### config.mk
export PLATFORM = ihp-sg13g2
export DESIGN_NAME = seg_scan_decoder
export DESIGN_NICKNAME = d
export VERILOG_FILES = /design/src/rtl/seg_scan_decoder.sv
export SDC_FILE = /design/constraint.sdc
export NUM_CORES = 1
export LEC_CHECK = 0
export BUFFER_PORTS_ARGS = -buffer_cell sg13g2_buf_4
export CAP_MARGIN = 40
export CELL_PAD_IN_SITES_DETAIL_PLACEMENT = 1
export CELL_PAD_IN_SITES_GLOBAL_PLACEMENT = 1
export CORE_MARGIN = 20
export CORE_UTILIZATION = 48
export CTS_BUF_LIST = sg13g2_buf_8
export CTS_CLUSTER_SIZE = 7
export DETAILED_ROUTE_END_ITERATION = 16
export PLACE_DENSITY = 0.93
export SYNTH_ARGS = -nofsm -noshare
export SYNTH_HDL_FRONTEND = slang
export SYNTH_SLANG_ARGS = --single-unit
### constraint.sdc
create_clock -name clk -period 2 [get_ports clk]
set_input_delay 0.6 -clock clk [delete_from_list [all_inputs] [get_ports clk]]
set_output_delay 0.6 -clock clk [all_outputs]
set_load 0.02 [all_outputs]
### src/rtl/seg_scan_decoder.sv
// Recovers the four hex digits and dots shown on a time-multiplexed 7-segment bus.
// A digit is accepted after a stable dwell, and a frame is published once all four slots are seen.
module seg_scan_decoder #(
  parameter int STABLE_CYCLES = 4,
  parameter bit ACTIVE_LOW    = 1'b1
) (
  input  logic        clk,
  input  logic        rst,
  input  logic [7:0]  segments,
  input  logic [1:0]  dig_sel,
  output logic [15:0] digits,
  output logic [3:0]  dots,
  output logic [3:0]  bad,
  output logic        frame_valid
);

  localparam logic [7:0] STAB_MAX = 8'(STABLE_CYCLES);

  logic [7:0]       seg_q, seg_p;
  logic [1:0]       sel_q, sel_p;
  logic [7:0]       stab_cnt;
  logic             captured;
  logic [3:0]       seen;
  logic             pend;
  logic [3:0][3:0]  slot_nib;
  logic [3:0]       slot_dp;
  logic [3:0]       slot_bad;

  logic             changed;
  logic [7:0]       stab_next;
  logic             capture;
  logic [7:0]       lit;
  logic [3:0]       dec_nib;
  logic             dec_bad;
  logic [3:0]       sel_oh;
  logic [3:0]       seen_next;
  logic [3:0][3:0]  slot_nib_n;
  logic [3:0]       slot_dp_n;
  logic [3:0]       slot_bad_n;

  // The sample register is compared against the one before it, which puts
  // acceptance exactly STABLE_CYCLES edges after the value reaches the ports.
  always_comb begin
    changed = ({sel_q, seg_q} != {sel_p, seg_p});
    if (changed)
      stab_next = 8'd1;
    else if (stab_cnt >= STAB_MAX)
      stab_next = STAB_MAX;
    else
      stab_next = stab_cnt + 8'd1;
    capture = !changed && !captured && (stab_next == STAB_MAX);
  end

  always_comb begin
    lit     = ACTIVE_LOW ? ~seg_q : seg_q;
    dec_bad = 1'b0;
    dec_nib = 4'h0;
    case (lit[7:1])
      7'b1111110: dec_nib = 4'h0;
      7'b0110000: dec_nib = 4'h1;
      7'b1101101: dec_nib = 4'h2;
      7'b1111001: dec_nib = 4'h3;
      7'b0110011: dec_nib = 4'h4;
      7'b1011011: dec_nib = 4'h5;
      7'b1011111: dec_nib = 4'h6;
      7'b1110000: dec_nib = 4'h7;
      7'b1111111: dec_nib = 4'h8;
      7'b1111011: dec_nib = 4'h9;
      7'b1110111: dec_nib = 4'hA;
      7'b0011111: dec_nib = 4'hB;
      7'b1001110: dec_nib = 4'hC;
      7'b0111101: dec_nib = 4'hD;
      7'b1001111: dec_nib = 4'hE;
      7'b1000111: dec_nib = 4'hF;
      default: begin
        dec_nib = 4'h0;
        dec_bad = 1'b1;
      end
    endcase
  end

  // Slot next-state includes the current capture so a same-cycle publish sees it.
  always_comb begin
    sel_oh     = 4'b0001 << sel_q;
    slot_nib_n = slot_nib;
    slot_dp_n  = slot_dp;
    slot_bad_n = slot_bad;
    if (capture) begin
      slot_nib_n[sel_q] = dec_nib;
      slot_dp_n[sel_q]  = lit[0];
      slot_bad_n[sel_q] = dec_bad;
    end
    seen_next = (pend ? 4'h0 : seen) | (capture ? sel_oh : 4'h0);
  end

  always_ff @(posedge clk) begin
    if (rst) begin
      seg_q       <= 8'h00;
      sel_q       <= 2'd0;
      seg_p       <= 8'h00;
      sel_p       <= 2'd0;
      stab_cnt    <= 8'd0;
      captured    <= 1'b0;
      seen        <= 4'h0;
      pend        <= 1'b0;
      slot_nib    <= '0;
      slot_dp     <= 4'h0;
      slot_bad    <= 4'h0;
      digits      <= 16'h0000;
      dots        <= 4'h0;
      bad         <= 4'h0;
      frame_valid <= 1'b0;
    end else begin
      seg_q       <= segments;
      sel_q       <= dig_sel;
      seg_p       <= seg_q;
      sel_p       <= sel_q;
      stab_cnt    <= stab_next;
      captured    <= changed ? 1'b0 : (captured | capture);
      slot_nib    <= slot_nib_n;
      slot_dp     <= slot_dp_n;
      slot_bad    <= slot_bad_n;
      seen        <= seen_next;
      pend        <= capture && (seen_next == 4'hF);
      frame_valid <= pend;
      if (pend) begin
        digits <= slot_nib_n;
        dots   <= slot_dp_n;
        bad    <= slot_bad_n;
      end
    end
  end

endmodule

-- Yosys cells after proc, flatten, opt, wreduce, memory -nomap -nowiden
Index checks and enable logic that the tools add are counted.
- flip-flop bits (word level): 83
- input bits: 12
- logic and storage cells: 69
- add/sub/neg operators: 1
- $lt $le $gt $ge: 3
- equal/unequal tests: 19
- shift operators: 1
- mux-type cells: 16
- bitwise operators: 3
- reductions and logical operators: 8
- operator list (cell ; count):
    $eq A7 B7 Y1 const B ; 12
    $pmux W4 S15 ; 1
    $eq A7 B6 Y1 const B ; 3
    $mux W4 ; 5
    $bwmux W16 ; 1
    $mux W16 ; 1
    $mux W8 ; 2
    $reduce_or A16 Y1 ; 1
    $ne A10 B10 Y1 ; 1
    $add A8 B1 Y8 const B ; 1
    $bwmux W4 ; 2
    $demux W4 S2 ; 1
    $eq A8 B3 Y1 const B ; 1
    $ge A8 B3 Y1 const B ; 1
    $not A8 Y8 ; 1
    $eq A7 B5 Y1 const B ; 1
    $eq A4 B4 Y1 const B ; 1
    $logic_and A1 B1 Y1 ; 4
    $or A4 B4 Y4 ; 1
    $shl A1 B2 Y4 const A ; 1
    $lt A2 B3 Y1 const B ; 1
    $demux W1 S2 ; 1
    $ge A2 B1 Y1 const B ; 1
    $logic_not A1 Y1 ; 2
    other kinds (3) ; 4

-- Logic depth before layout (Yosys ltp)
Gate-level depths: netlist (run 1).
- depth after elaboration: 9
- depth in mapped cells: 9
- mapped depth without buffers: 6

-- Least setup slack after synthesis (run 1)
No wires, ideal clock.
- kind: register -> register
- start: register seg_q[5]
- end: register slot_nib[13] in the netlist's numbering
- arrival time: 1.273 ns
- data required time: 1.876 ns
- setup slack: 0.603 ns
- cell stages (with the launch flop): 10
- path buffers: 3
- clock period less this slack: 1.397 ns
- cell sequence: dfrbpq_1 > buf_8 > xor2_1 > nor4_2 > and4_1 > buf_8 > nand3_1 > buf_4 > mux2_1 > nor2_2
- cells in the longest elaborated chain, start to end: 5
- elaborated cells between the ends (all ways): 25
- those cells by class: eq/ne (17); mux (4); bitwise (1); reduce/logical (3)
- RTL lines (item ; line ; text):
    start: declaration ; 19 ; logic [7:0] seg_q, seg_p;
    start signal: assignment ; 114 ; seg_q <= segments;
    $not A8 Y8 or $ne A10 B10 Y1 (tied branches) ; 55, 44 ;
    $eq A7 B7 Y1, or another cell as far along ; 58 ; case (lit[7:1])
    $pmux W4 S15, or another cell as far along ; 58 ;
    $bwmux W16 or $logic_and A1 B1 Y1 (tied branches) ; 89, 51 ;
    $mux W16 * ; 88 ; if (capture) begin
    end signal: assignment ; 120 ; slot_nib <= slot_nib_n;
    end: declaration ; 25 ; logic [3:0][3:0] slot_nib;
Mark *: on every way between the ends. The rest lies on a longest branch, timed or not.
A chain may end at the register's enable or synchronous reset.

-- Final worst setup path (run 1)
- start: register seg_q[5]
- end: register bad[0]
- cells in the longest elaborated chain, start to end: 6
- elaborated cells between the ends (all ways): 27
- those cells by class: eq/ne (18); mux (4); bitwise (1); reduce/logical (4)
- RTL lines (item ; line ; text):
    $not A8 Y8 ; 55 ; lit = ACTIVE_LOW ? ~seg_q : seg_q;
    $eq A7 B7 Y1, or another cell as far along ; 58 ;
    $reduce_or A16 Y1 (no line) ; -- ;
    $mux W1 ; 58 ;
    $bwmux W4 ; 91 ; slot_bad_n[sel_q] = dec_bad;
    $mux W4 * ; 88 ;
    end signal: assignment ; 129 ; bad <= slot_bad_n;
    end: declaration ; 13 ; output logic [3:0] bad,
Marks and branches as above.

==> results.sh, run 1 <==
export IMPL_endpoint="bad[0]"
export IMPL_worstPathRequired_ps=2080
export IMPL_syn_cell_area_sq_um=7000
export IMPL_setup_viol_count_final=0
export IMPL_timing_critical_path_to_type="flop"
export IMPL_routed_wirelength_um=14500
export IMPL_worst_tran_pin_value_ps=380
export IMPL_ys_warnings_count=1
export IMPL_yosysTopAreaCell="sg13g2_dfrbpq_1"
export IMPL_worstReg2RegStart="seg_q[5]"
export IMPL_critical_path_slowest_cell="sg13g2_and3_1"
export IMPL_max_h_tree_level=4
export IMPL_antenna_diode_count=0
export IMPL_cp_num_cells=7
export IMPL_critPathLaunch="seg_q[5]"
export IMPL_sequentialPowerShare=0.644
export IMPL_gp_congestion=0.489
export IMPL_detail_route_drc_violations=0
export IMPL_vias_post_dr=3294
export IMPL_grt_util_all_layers=0.0781
export IMPL_critical_path_n_buffers_inverters=2
export IMPL_coreArea_sq_um=14100
export IMPL_final_net_count=559
export IMPL_grt_pass1_vias=3387
export IMPL_type_of_the_most_critical_hold_path="flop to flop"
export IMPL_tritonroute_pass_1_iters=4
export IMPL_fanout_violations=1
export IMPL_r2r_end="bad[0]"
export IMPL_synth_seq_area_share=0.546
export IMPL_timing_final_max_slew_violations=0
export IMPL_report_power_total_mw=3.32
export IMPL_clkSinkCount=78
export IMPL_ant_nets=0
export IMPL_cpLargestDelayFamily="simple AND/OR/NAND/NOR gates"
export IMPL_max_slew_margin_rel=0.848
export IMPL_post_cts_repair_setup_buffers=0
export IMPL_ys_dominant_reg_cell="sg13g2_dfrbpq_1"
export IMPL_floorplan_io_pins=37
export IMPL_area_delta_synth_final_pct=20.5
export IMPL_setup_worst_path_class="flop to flop"
export IMPL_cellLeakagePower_nw=336
export IMPL_final_cell_count_no_fill=547
export IMPL_yosysUniqueCellTypes=32
export IMPL_finalCriticalPeriod_ps=1770
export IMPL_fillCellCount=955
export IMPL_maximum_number_of_pins_on_one_net_before_global_route_repair=17
export IMPL_max_stage_delay_ps=320
export IMPL_internal_power_mw=2.80
export IMPL_fin_tns_setup_ps=0
export IMPL_cp_arrival_ps=1860
export IMPL_port_buffers=36
export IMPL_drive_above_1_share=0.106
export IMPL_max_clock_path_buffers=2
export IMPL_critical_path_peak_fanout=8
export IMPL_post_synth_cell_area_avg_sq_um=17.0
export IMPL_place_detailed_hpwl_um=10800
export IMPL_synth_top_area_share=0.546
export IMPL_crit_path_start_kind="flop"
export IMPL_ir_drop_mv=5.86
export IMPL_ys_top_cells_by_area="sg13g2_dfrbpq_1 (55%), sg13g2_o21ai_1 (5.7%), sg13g2_a21oi_1 (4.1%), sg13g2_nor2b_1 (3.6%), sg13g2_nor2_1 (3.4%)"
export IMPL_comb_power_share=0.046
export IMPL_grt_setup_unrepaired="no"
export IMPL_worst_r2r_setup_slack_ps=230
export IMPL_antenna_found_initial=0
export IMPL_std_cell_rows=31
export IMPL_clockPowerShare=0.309
export IMPL_die_width_um=161
export IMPL_post_cts_hold_buffer_count=0
export IMPL_die_height_um=161
export IMPL_hold_violations=0
export IMPL_numCtsBuffers=17
export IMPL_rr_worst_depth=7
export IMPL_synth_cells=411
export IMPL_cts_resized_gates=0
export IMPL_outcome="finished, violations left"
export IMPL_ys_seq_elements=78
export IMPL_die_area_sq_um=25800
export IMPL_crit_path_cell_trace="buf_1 -> inv_1 -> and4_1 -> a21oi_1 -> and3_1 -> nand3_1 -> o21ai_1"
export IMPL_synthMostInstantiatedCell="sg13g2_dfrbpq_1"
export IMPL_dp_cells=528
export IMPL_via_per_inst=6.02
export IMPL_fmax_mhz=563
export IMPL_total_switching_power_mw=0.521
export IMPL_skew_pair_late_insertion_delay_ps=230
export IMPL_routed_wire_length_per_instance_um=26.6
export IMPL_overflow=0
export IMPL_grt_pass1_wl_um=23000
export IMPL_violations="max-fanout violations"
export IMPL_well_tap_count=0
export IMPL_tritoncts="done"
export IMPL_max_cap_check_violation_count=0
export IMPL_timing_clock_skew_ps=6.09
export IMPL_register_clock_pin_slew_on_the_reported_worst_setup_and_hold_paths_ps=30
export IMPL_fin_crit_sh=0.887
export IMPL_top_cells_by_count_synth="sg13g2_dfrbpq_1 (78), sg13g2_o21ai_1 (44), sg13g2_nor2_1 (33)"
export IMPL_drt_initial_drc_count=160
export IMPL_powerDensity_nw_per_um2=394
export IMPL_start_util=0.496
export IMPL_cts_root_buffer_type="sg13g2_buf_8"
export IMPL_netSwitchingFraction=0.157
## placed cells by master (no fill, tap or decap), drive strengths merged, types with 3 or more instances in the layout
cell type / count
nor2: 35
mux2: 3
a21oi: 33
and3: 3
nand2: 27
nand2b: 8
nor2b: 28
xor2: 11
dfrbpq: 78
a21o: 5
inv: 12
tiehi: 78
o21ai: 44
nand4: 10
a22oi: 9
nand3: 12
nor3: 16
nor4: 8
and2: 21
or2: 5
and4: 7
buf: 87
## tightest hold or removal path, cell delays in order (launching register included)
cell and delay (ps):
sg13g2_dfrbpq_1 180, sg13g2_nand3_1 50, sg13g2_o21ai_1 40
## power by group through the flow
stage	Clock, mW	Sequential [mW]	Combinational, mW
CTS	1.04	2.14	0.148
finish	1.03	2.14	0.154
global route	1.10	2.14	0.168
floorplan	0	2.16	0.111
detailed placement	0	2.16	0.146
global placement	0	2.16	0.140
## kinds of logic (layout without fill, tap and decap cells)
family	after synthesis	count (layout)	synth area share
AND/OR/NAND/NOR	185	185	0.243
multiplexers	3	3	0.00778
flip-flops	78	78	0.546
XOR/XNOR	13	13	0.0270
buffers and inverters	40	99	0.0516
other	1	78	0.00104
AO/OA/AOI/OAI	91	91	0.124
## layer usage
metal / part of all wire / vias to the layer above / GRT usage / wire, um
Metal4: 0.051 / 0 / 0.00123 / 742
Metal3: 0.39 / 117 / 0.109 / 5730
Metal5: 0 / - / 0 / 0
Metal2: 0.55 / 1504 / 0.215 / 8050
Metal1: - / 1673 / - / -
## flip-flops by register name, indices dropped and copies added (netlist names), 2 cells and up
register  cells
slot_nib     16
digits       16
sel_p         2
slot_dp       4
dots          4
sel_q         2
seg_q         8
slot_bad      4
bad           4
seg_p         8
seen          4
stab_cnt      3
## worst min path at each step
| stage | startpoint | end | slack (ps) | cells past startpoint |
|---|---|---|---|---|
| after floorplan | slot_bad[0] | slot_bad[0] | 270 | 2 |
| after global placement | slot_bad[1] | slot_bad[1] | 280 | 2 |
| after detailed placement | slot_bad[0] | slot_bad[0] | 290 | 2 |
| after CTS | slot_bad[1] | slot_bad[1] | 300 | 2 |
| after global routing | slot_bad[1] | slot_bad[1] | 320 | 2 |
| final | slot_bad[3] | slot_bad[3] | 300 | 2 |
## metrics by stage
step	utilization	setup WS [ps]	hold slack, ps	instance area, sq um
CTS	0.597	226	302	8430
floorplan	-	603	265	7560
global placement	0.568	384	280	8020
finish	0.597	225	301	8430
detailed placement	0.568	337	290	8020
global route	0.597	100	320	8430
## area by class of cell
type,instances,area [sq um],share of cell area
Tie cell,78,566,0.0672
Sequential cell,78,3820,0.453
Multi-Input combinational cell,292,2810,0.333
Inverter,10,54.4,0.00646
Timing Repair Buffer,70,769,0.0913
Clock buffer,17,401,0.0476
Clock inverter,2,10.9,0.00129
No activity file was read; power rests on OpenSTA's default activity.
==> run 2, diff against run 1 <==
- ABC_AREA: unset -> 1
- CORE_UTILIZATION: 48 -> 47
- REMOVE_ABC_BUFFERS: unset -> 1
==> run 2 against run 1 <==
The flow still finishes with violations (max-fanout violations); clock skew increased by 2.3 ps; final area decreased by 3.3%; sequential share of layout area increased by 1.5 points; register-to-register slack improved by 99 ps; critical path type unchanged; sequential power about the same; worst setup slack improved by 99 ps; via count decreased by 9.0%; area after synthesis decreased by 4.0%; cell count increased by 2.2%; first-iteration DRC count decreased by 23%.
==> results.sh, run 2 <==
export IMPL_outcome="finished, violations left"
export IMPL_violations="max-fanout violations"
export IMPL_drt_initial_drc_count=124
export IMPL_numCtsBuffers=17
export IMPL_finalCriticalPeriod_ps=1680
export IMPL_post_cts_hold_buffer_count=0
export IMPL_yosysTopAreaCell="sg13g2_dfrbpq_1"
export IMPL_ys_dominant_reg_cell="sg13g2_dfrbpq_1"
export IMPL_area_sequential_sq_um=3820
export IMPL_antenna_diode_count=0
export IMPL_fanout_violations=1
export IMPL_hold_violations=0
export IMPL_final_cell_mix="sg13g2_nand2_1 (97), sg13g2_nor2_1 (90), sg13g2_dfrbpq_1 (78), sg13g2_tiehi (78), sg13g2_buf_4 (36)"
export IMPL_timing_hold_worst_path_depth=2
export IMPL_post_cts_repair_setup_buffers=0
export IMPL_tritoncts="done"
export IMPL_vias_post_dr=2997
export IMPL_floorplan_io_pins=37
export IMPL_overflow=0
export IMPL_top_regs="digits x16, slot_nib x16"
export IMPL_max_slew_margin_rel=0.863
export IMPL_cts_resized_gates=0
export IMPL_timing_clock_skew_ps=8.39
export IMPL_powerDensity_nw_per_um2=406
export IMPL_rr_worst_depth=9
export IMPL_gp_congestion=0.504
export IMPL_mostFrequentLayoutCell="sg13g2_nand2_1"
export IMPL_std_cell_rows=30
export IMPL_setup_viol_count_final=0
export IMPL_routed_wirelength_um=13100
export IMPL_grt_pass1_wl_um=21100
export IMPL_synthMostInstantiatedCell="sg13g2_nand2_1"
export IMPL_ant_nets=0
export IMPL_grt_setup_unrepaired="no"
export IMPL_start_util=0.498
export IMPL_grt_pass1_vias=3233
export IMPL_drt_metal2_wl_um=7620
export IMPL_synth_seq_area_share=0.569
export IMPL_fin_crit_sh=0.838
export IMPL_timing_critical_path_to_type="flop"
export IMPL_cellLeakagePower_nw=311
export IMPL_syn_cell_area_sq_um=6720
export IMPL_core_util_final=0.604
export IMPL_maximum_number_of_pins_on_one_net_before_global_route_repair=17
export IMPL_skew_pair_late_insertion_delay_ps=230
export IMPL_register_clock_pin_slew_on_the_reported_worst_setup_and_hold_paths_ps=30
export IMPL_synth_top_area_share=0.569
export IMPL_fillCellCount=934
export IMPL_max_h_tree_level=4
export IMPL_ys_warnings_count=1
export IMPL_routed_wire_length_per_instance_um=23.3
export IMPL_place_detailed_hpwl_um=9620
export IMPL_clkSinkCount=78
export IMPL_area_delta_synth_final_pct=21.4
export IMPL_tritonroute_pass_1_iters=4
export IMPL_well_tap_count=0
export IMPL_ys_top_cells_by_area="sg13g2_dfrbpq_1 (57%), sg13g2_nand2_1 (10%), sg13g2_nor2_1 (9.7%), sg13g2_a21oi_1 (4.5%), sg13g2_o21ai_1 (3.4%)"
export IMPL_metal3_layer_wire_length_in_the_routed_design_um=5180
export IMPL_cts_root_buffer_type="sg13g2_buf_8"
export IMPL_antenna_found_initial=0
export IMPL_grt_use_metal4=0.000709
export IMPL_die_height_um=160
export IMPL_synth_cells=425
export IMPL_groute_layer_metal2_usage=0.198
export IMPL_fin_tns_setup_ps=0
export IMPL_fmax_mhz=597
export IMPL_drive_above_1_share=0.118
export IMPL_yosysUniqueCellTypes=20
export IMPL_detail_route_drc_violations=0
export IMPL_post_synth_cell_area_avg_sq_um=15.8
export IMPL_setup_worst_path_class="flop to flop"
export IMPL_via_per_inst=5.36
export IMPL_ir_drop_mv=13.0
export IMPL_type_of_the_most_critical_hold_path="flop to flop"
export IMPL_max_clock_path_buffers=2
export IMPL_cp_arrival_ps=1780
export IMPL_final_net_count=571
export IMPL_ys_seq_elements=78
export IMPL_grt_util_all_layers=0.0739
export IMPL_critical_path_peak_fanout=6
export IMPL_worstPathRequired_ps=2100
export IMPL_timing_final_max_slew_violations=0
export IMPL_port_buffers=36
export IMPL_dr_wl_metal4_um=258
export IMPL_multi_input_area_sq_um=2580
export IMPL_busiest_layer="Metal2"
export IMPL_grt_metal3_usage=0.108
export IMPL_max_cap_check_violation_count=0
export IMPL_coreArea_sq_um=13500
export IMPL_worst_tran_pin_value_ps=344
export IMPL_die_width_um=160
export IMPL_crit_path_start_kind="flop"
export IMPL_top_cells_by_count_synth="sg13g2_nand2_1 (97), sg13g2_nor2_1 (90), sg13g2_dfrbpq_1 (78)"
export IMPL_die_area_sq_um=25500
==> run 2: cell count changes after synthesis, moves of 9 or more <==
cell	previous run	this run
sg13g2_o21ai_1	44	25
sg13g2_nor2b_1	28	17
sg13g2_nand4_1	10	0
sg13g2_nand2_1	27	97
sg13g2_nor2_1	33	90
sg13g2_xor2_1	11	1
sg13g2_a22oi_1	9	0
sg13g2_and2_1	21	0
sg13g2_nor3_1	16	6
==> run 2: power breakdown <==
group,internal (mW),total (mW),switching (mW)
Combinational,0.0430,0.131,0.0881
Clock,0.620,1.04,0.416
Sequential,2.13,2.14,0.0132
==> run 2: per-stage QoR <==
stage                     instance area, sq um  hold slack, ps  setup slack (ps)  instances  power (mW)
final                                     8150             305               324        559        3.31
after global routing                      8150             325               108        559        3.40
after CTS                                 8150             311               308        559        3.33
after detailed placement                  7740             302               369        540        2.29
after global placement                    7740             289               479        540        2.28
after floorplan                           7080             274               746        485        2.24
==> run 2: worst max-delay path, cell delays in order (launching register included) <==
cell	delay, ps
sg13g2_dfrbpq_1	250
sg13g2_xnor2_1	190
sg13g2_nand2_2	100
sg13g2_nor3_2	120
sg13g2_nand3_1	250
sg13g2_nor3_2	270
sg13g2_nand2_1	190
sg13g2_nand2_1	80
sg13g2_nor2_1	40
sg13g2_nor2_1	70
==> run 2: area by class of cell <==
class,instances,area share
sequential,78,0.469
multi-input combinational,309,0.316
timing repair buffer,55,0.0810
tie,78,0.0694
clock buffer,17,0.0492
inverter,20,0.0138
clock inverter,2,0.00134
==> run 2: final timing paths <==
kind | start | endpoint | slack [ps]
setup / recovery | seg_q[1] | bad[0] | 320
setup reg to reg | seg_q[1] | bad[0] | 320
hold reg to reg | slot_dp[1] | slot_dp[1] | 300
hold / removal | slot_dp[1] | slot_dp[1] | 300
==> run 2: layer usage <==
metal,up-vias,share of wire
Metal3,37,0.40
Metal2,1358,0.58
Metal1,1602,-
Metal5,-,0
Metal4,0,0.020
==> run 2: logic make-up (layout without fill, tap and decap cells) <==
family	Yosys count	count (layout)	synth area share
flops	78	78	0.569
buf+inv	37	94	0.0459
xor+xnor	10	10	0.0216
compound gates	58	58	0.0783
other cells	1	78	0.00108
simple gates	241	241	0.284
==> run 3, diff against run 2 <==
- clock period: 2 -> 1.7 ns (I/O delays scaled with it)
==> run 3 against run 2 <==
The run still ends with max-fanout violations unresolved; wire length increased by 3.7%; critical path depth increased by 2; combinational power increased by 21%; register-to-register slack got worse by 210 ps; core utilization increased by 0.50 points; via count increased by 0.37%; die area unchanged; clock power increased by 15%; clock-buffer cell count unchanged; critical path type unchanged; critical endpoint is now digits[14]; largest power group unchanged.
==> results.sh, run 3 (synthesis results as in run 2) <==
export IMPL_rr_worst_depth=11
export IMPL_drive_above_1_share=0.120
export IMPL_worstReg2RegStart="seg_q[6]"
export IMPL_coreArea_sq_um=13500
export IMPL_top_regs="digits x16, slot_nib x16"
export IMPL_final_cell_mix="sg13g2_nand2_1 (97), sg13g2_nor2_1 (90), sg13g2_dfrbpq_1 (78), sg13g2_tiehi (78), sg13g2_buf_4 (37)"
export IMPL_comb_power_share=0.041
export IMPL_gp_congestion=0.503
export IMPL_cp_arrival_ps=1690
export IMPL_clkSinkCount=78
export IMPL_grt_pass1_vias=3174
export IMPL_endpoint="digits[14]"
export IMPL_ir_drop_mv=7.43
export IMPL_timing_clock_skew_ps=2.93
export IMPL_powerDensity_nw_per_um2=472
export IMPL_core_util_final=0.609
export IMPL_outcome="finished, violations left"
export IMPL_dp_cells=543
export IMPL_finalInstanceArea_sq_um=8220
export IMPL_setup_ws_ps=118
export IMPL_grt_util_all_layers=0.0727
export IMPL_clockPowerShare=0.310
export IMPL_ant_nets=0
export IMPL_area_sequential_sq_um=3820
export IMPL_max_h_tree_level=4
export IMPL_maximum_number_of_pins_on_one_net_before_global_route_repair=17
export IMPL_start_util=0.498
export IMPL_violations="max-fanout violations"
export IMPL_critical_path_slowest_cell="sg13g2_dfrbpq_1"
export IMPL_setup_viol_count_final=0
export IMPL_std_cell_rows=30
export IMPL_max_slew_margin_rel=0.882
export IMPL_antenna_found_initial=0
export IMPL_detailed_place_area_sq_um=7760
export IMPL_fillCellCount=934
export IMPL_critical_path_peak_fanout=8
export IMPL_place_detailed_hpwl_um=10100
export IMPL_routed_wirelength_um=13500
export IMPL_finalCriticalPeriod_ps=1580
export IMPL_drt_initial_drc_count=147
export IMPL_fanout_violations=1
export IMPL_max_clock_path_buffers=2
export IMPL_max_cap_check_violation_count=0
export IMPL_routed_wire_length_per_instance_um=24.0
export IMPL_cp_num_cells=11
export IMPL_fin_crit_sh=0.930
export IMPL_hold_worst_slack_ps=308
export IMPL_setup_worst_path_class="flop to flop"
export IMPL_timing_final_max_slew_violations=0
export IMPL_vias_post_dr=3008
export IMPL_tritonroute_pass_1_iters=4
export IMPL_r2r_end="digits[14]"
export IMPL_register_clock_pin_slew_on_the_reported_worst_setup_and_hold_paths_ps=30
export IMPL_grt_setup_unrepaired="no"
export IMPL_sequentialPowerShare=0.650
export IMPL_hold_violations=0
export IMPL_cts_root_buffer_type="sg13g2_buf_8"
export IMPL_worst_r2r_setup_slack_ps=120
export IMPL_fmax_mhz=632
export IMPL_mostFrequentLayoutCell="sg13g2_nand2_1"
export IMPL_max_stage_delay_ps=250
export IMPL_detail_route_drc_violations=0
export IMPL_final_net_count=577
export IMPL_critPathLaunch="seg_q[6]"
export IMPL_cellLeakagePower_nw=307
export IMPL_tritoncts="done"
export IMPL_well_tap_count=0
export IMPL_worstPathRequired_ps=1810
export IMPL_crit_path_start_kind="flop"
export IMPL_worst_setup_slack_post_dpl_ps=104
export IMPL_fin_tns_setup_ps=0
export IMPL_final_cell_count_no_fill=565
export IMPL_floorplan_io_pins=37
export IMPL_skew_pair_late_insertion_delay_ps=230
export IMPL_via_per_inst=5.32
export IMPL_type_of_the_most_critical_hold_path="flop to flop"
export IMPL_numCtsBuffers=17
export IMPL_worst_tran_pin_value_ps=295
export IMPL_total_switching_power_mw=0.594
export IMPL_crit_path_cell_trace="xnor2_1 -> nand2_2 -> nor2_1 -> nand2_1 -> nor3_2 -> nand3_1 -> buf_1 -> nand2_1 -> nand2_1 -> nor2_1 -> nor2_1"
export IMPL_report_power_total_mw=3.88
export IMPL_die_width_um=160
export IMPL_timing_critical_path_to_type="flop"
export IMPL_cpLargestDelayFamily="simple AND/OR/NAND/NOR gates"
export IMPL_grt_pass1_wl_um=20900
export IMPL_overflow=0
export IMPL_netSwitchingFraction=0.153
export IMPL_die_height_um=160
export IMPL_antenna_diode_count=0
export IMPL_die_area_sq_um=25500
export IMPL_multi_input_area_sq_um=2580
export IMPL_area_delta_synth_final_pct=22.4
export IMPL_internal_power_mw=3.29
export IMPL_port_buffers=36
export IMPL_critical_path_n_buffers_inverters=1
-- run 3: cell types whose count changed in the layout (fill, tap and decap cells not counted) --
cell | previous run | this run
sg13g2_buf_4 | 36 | 37
sg13g2_buf_8 | 17 | 18
sg13g2_buf_1 | 19 | 23
-- run 3: area by class of cell --
type / instances / share of cell area
Inverter: 20 / 0.0137
Sequential cell: 78 / 0.465
Tie cell: 78 / 0.0689
Multi-Input combinational cell: 309 / 0.314
Clock buffer: 17 / 0.0488
Clock inverter: 2 / 0.00132
Timing Repair Buffer: 61 / 0.0885
-- run 3: worst register-to-register path: stages, from the launching register on --
cell	delay (ps)
sg13g2_dfrbpq_1	250
sg13g2_xnor2_1	170
sg13g2_nand2_2	100
sg13g2_nor2_1	70
sg13g2_nand2_1	80
sg13g2_nor3_2	170
sg13g2_nand3_1	120
sg13g2_buf_1	190
sg13g2_nand2_1	100
sg13g2_nand2_1	80
sg13g2_nor2_1	80
sg13g2_nor2_1	50
-- run 3: per-layer routing --
metal,wire length [um],global-route usage,vias to the layer above
Metal4,440,0.00177,3
Metal1,-,-,1616
Metal5,16,0,-
Metal2,7930,0.202,1333
Metal3,5150,0.0996,56
-- run 3: worst min-delay path by stage --
stage	to	slack (ps)	cells after the start	from
floorplan	slot_dp[1]	270	2	slot_dp[1]
global placement	captured	290	2	captured
detailed placement	slot_dp[2]	300	2	slot_dp[2]
CTS	captured	310	2	captured
global route	slot_dp[2]	330	2	slot_dp[2]
finish	slot_dp[2]	310	2	slot_dp[2]
-- run 3: power by group through the flow --
stage / sequential (mW) / combinational [mW] / clock (mW)
after floorplan: 2.54 / 0.0922 / 0
after global placement: 2.54 / 0.144 / 0
after global routing: 2.52 / 0.177 / 1.28
after detailed placement: 2.54 / 0.150 / 0
final: 2.52 / 0.158 / 1.20
after CTS: 2.52 / 0.152 / 1.22
-- run 3: repair_timing --
action	in CTS	in global routing
setup endpoints to repair	0	26
setup buffers	0	3
endpoints found under the hold margin	0	0
gates resized for setup	0	0
hold buffers	0	0
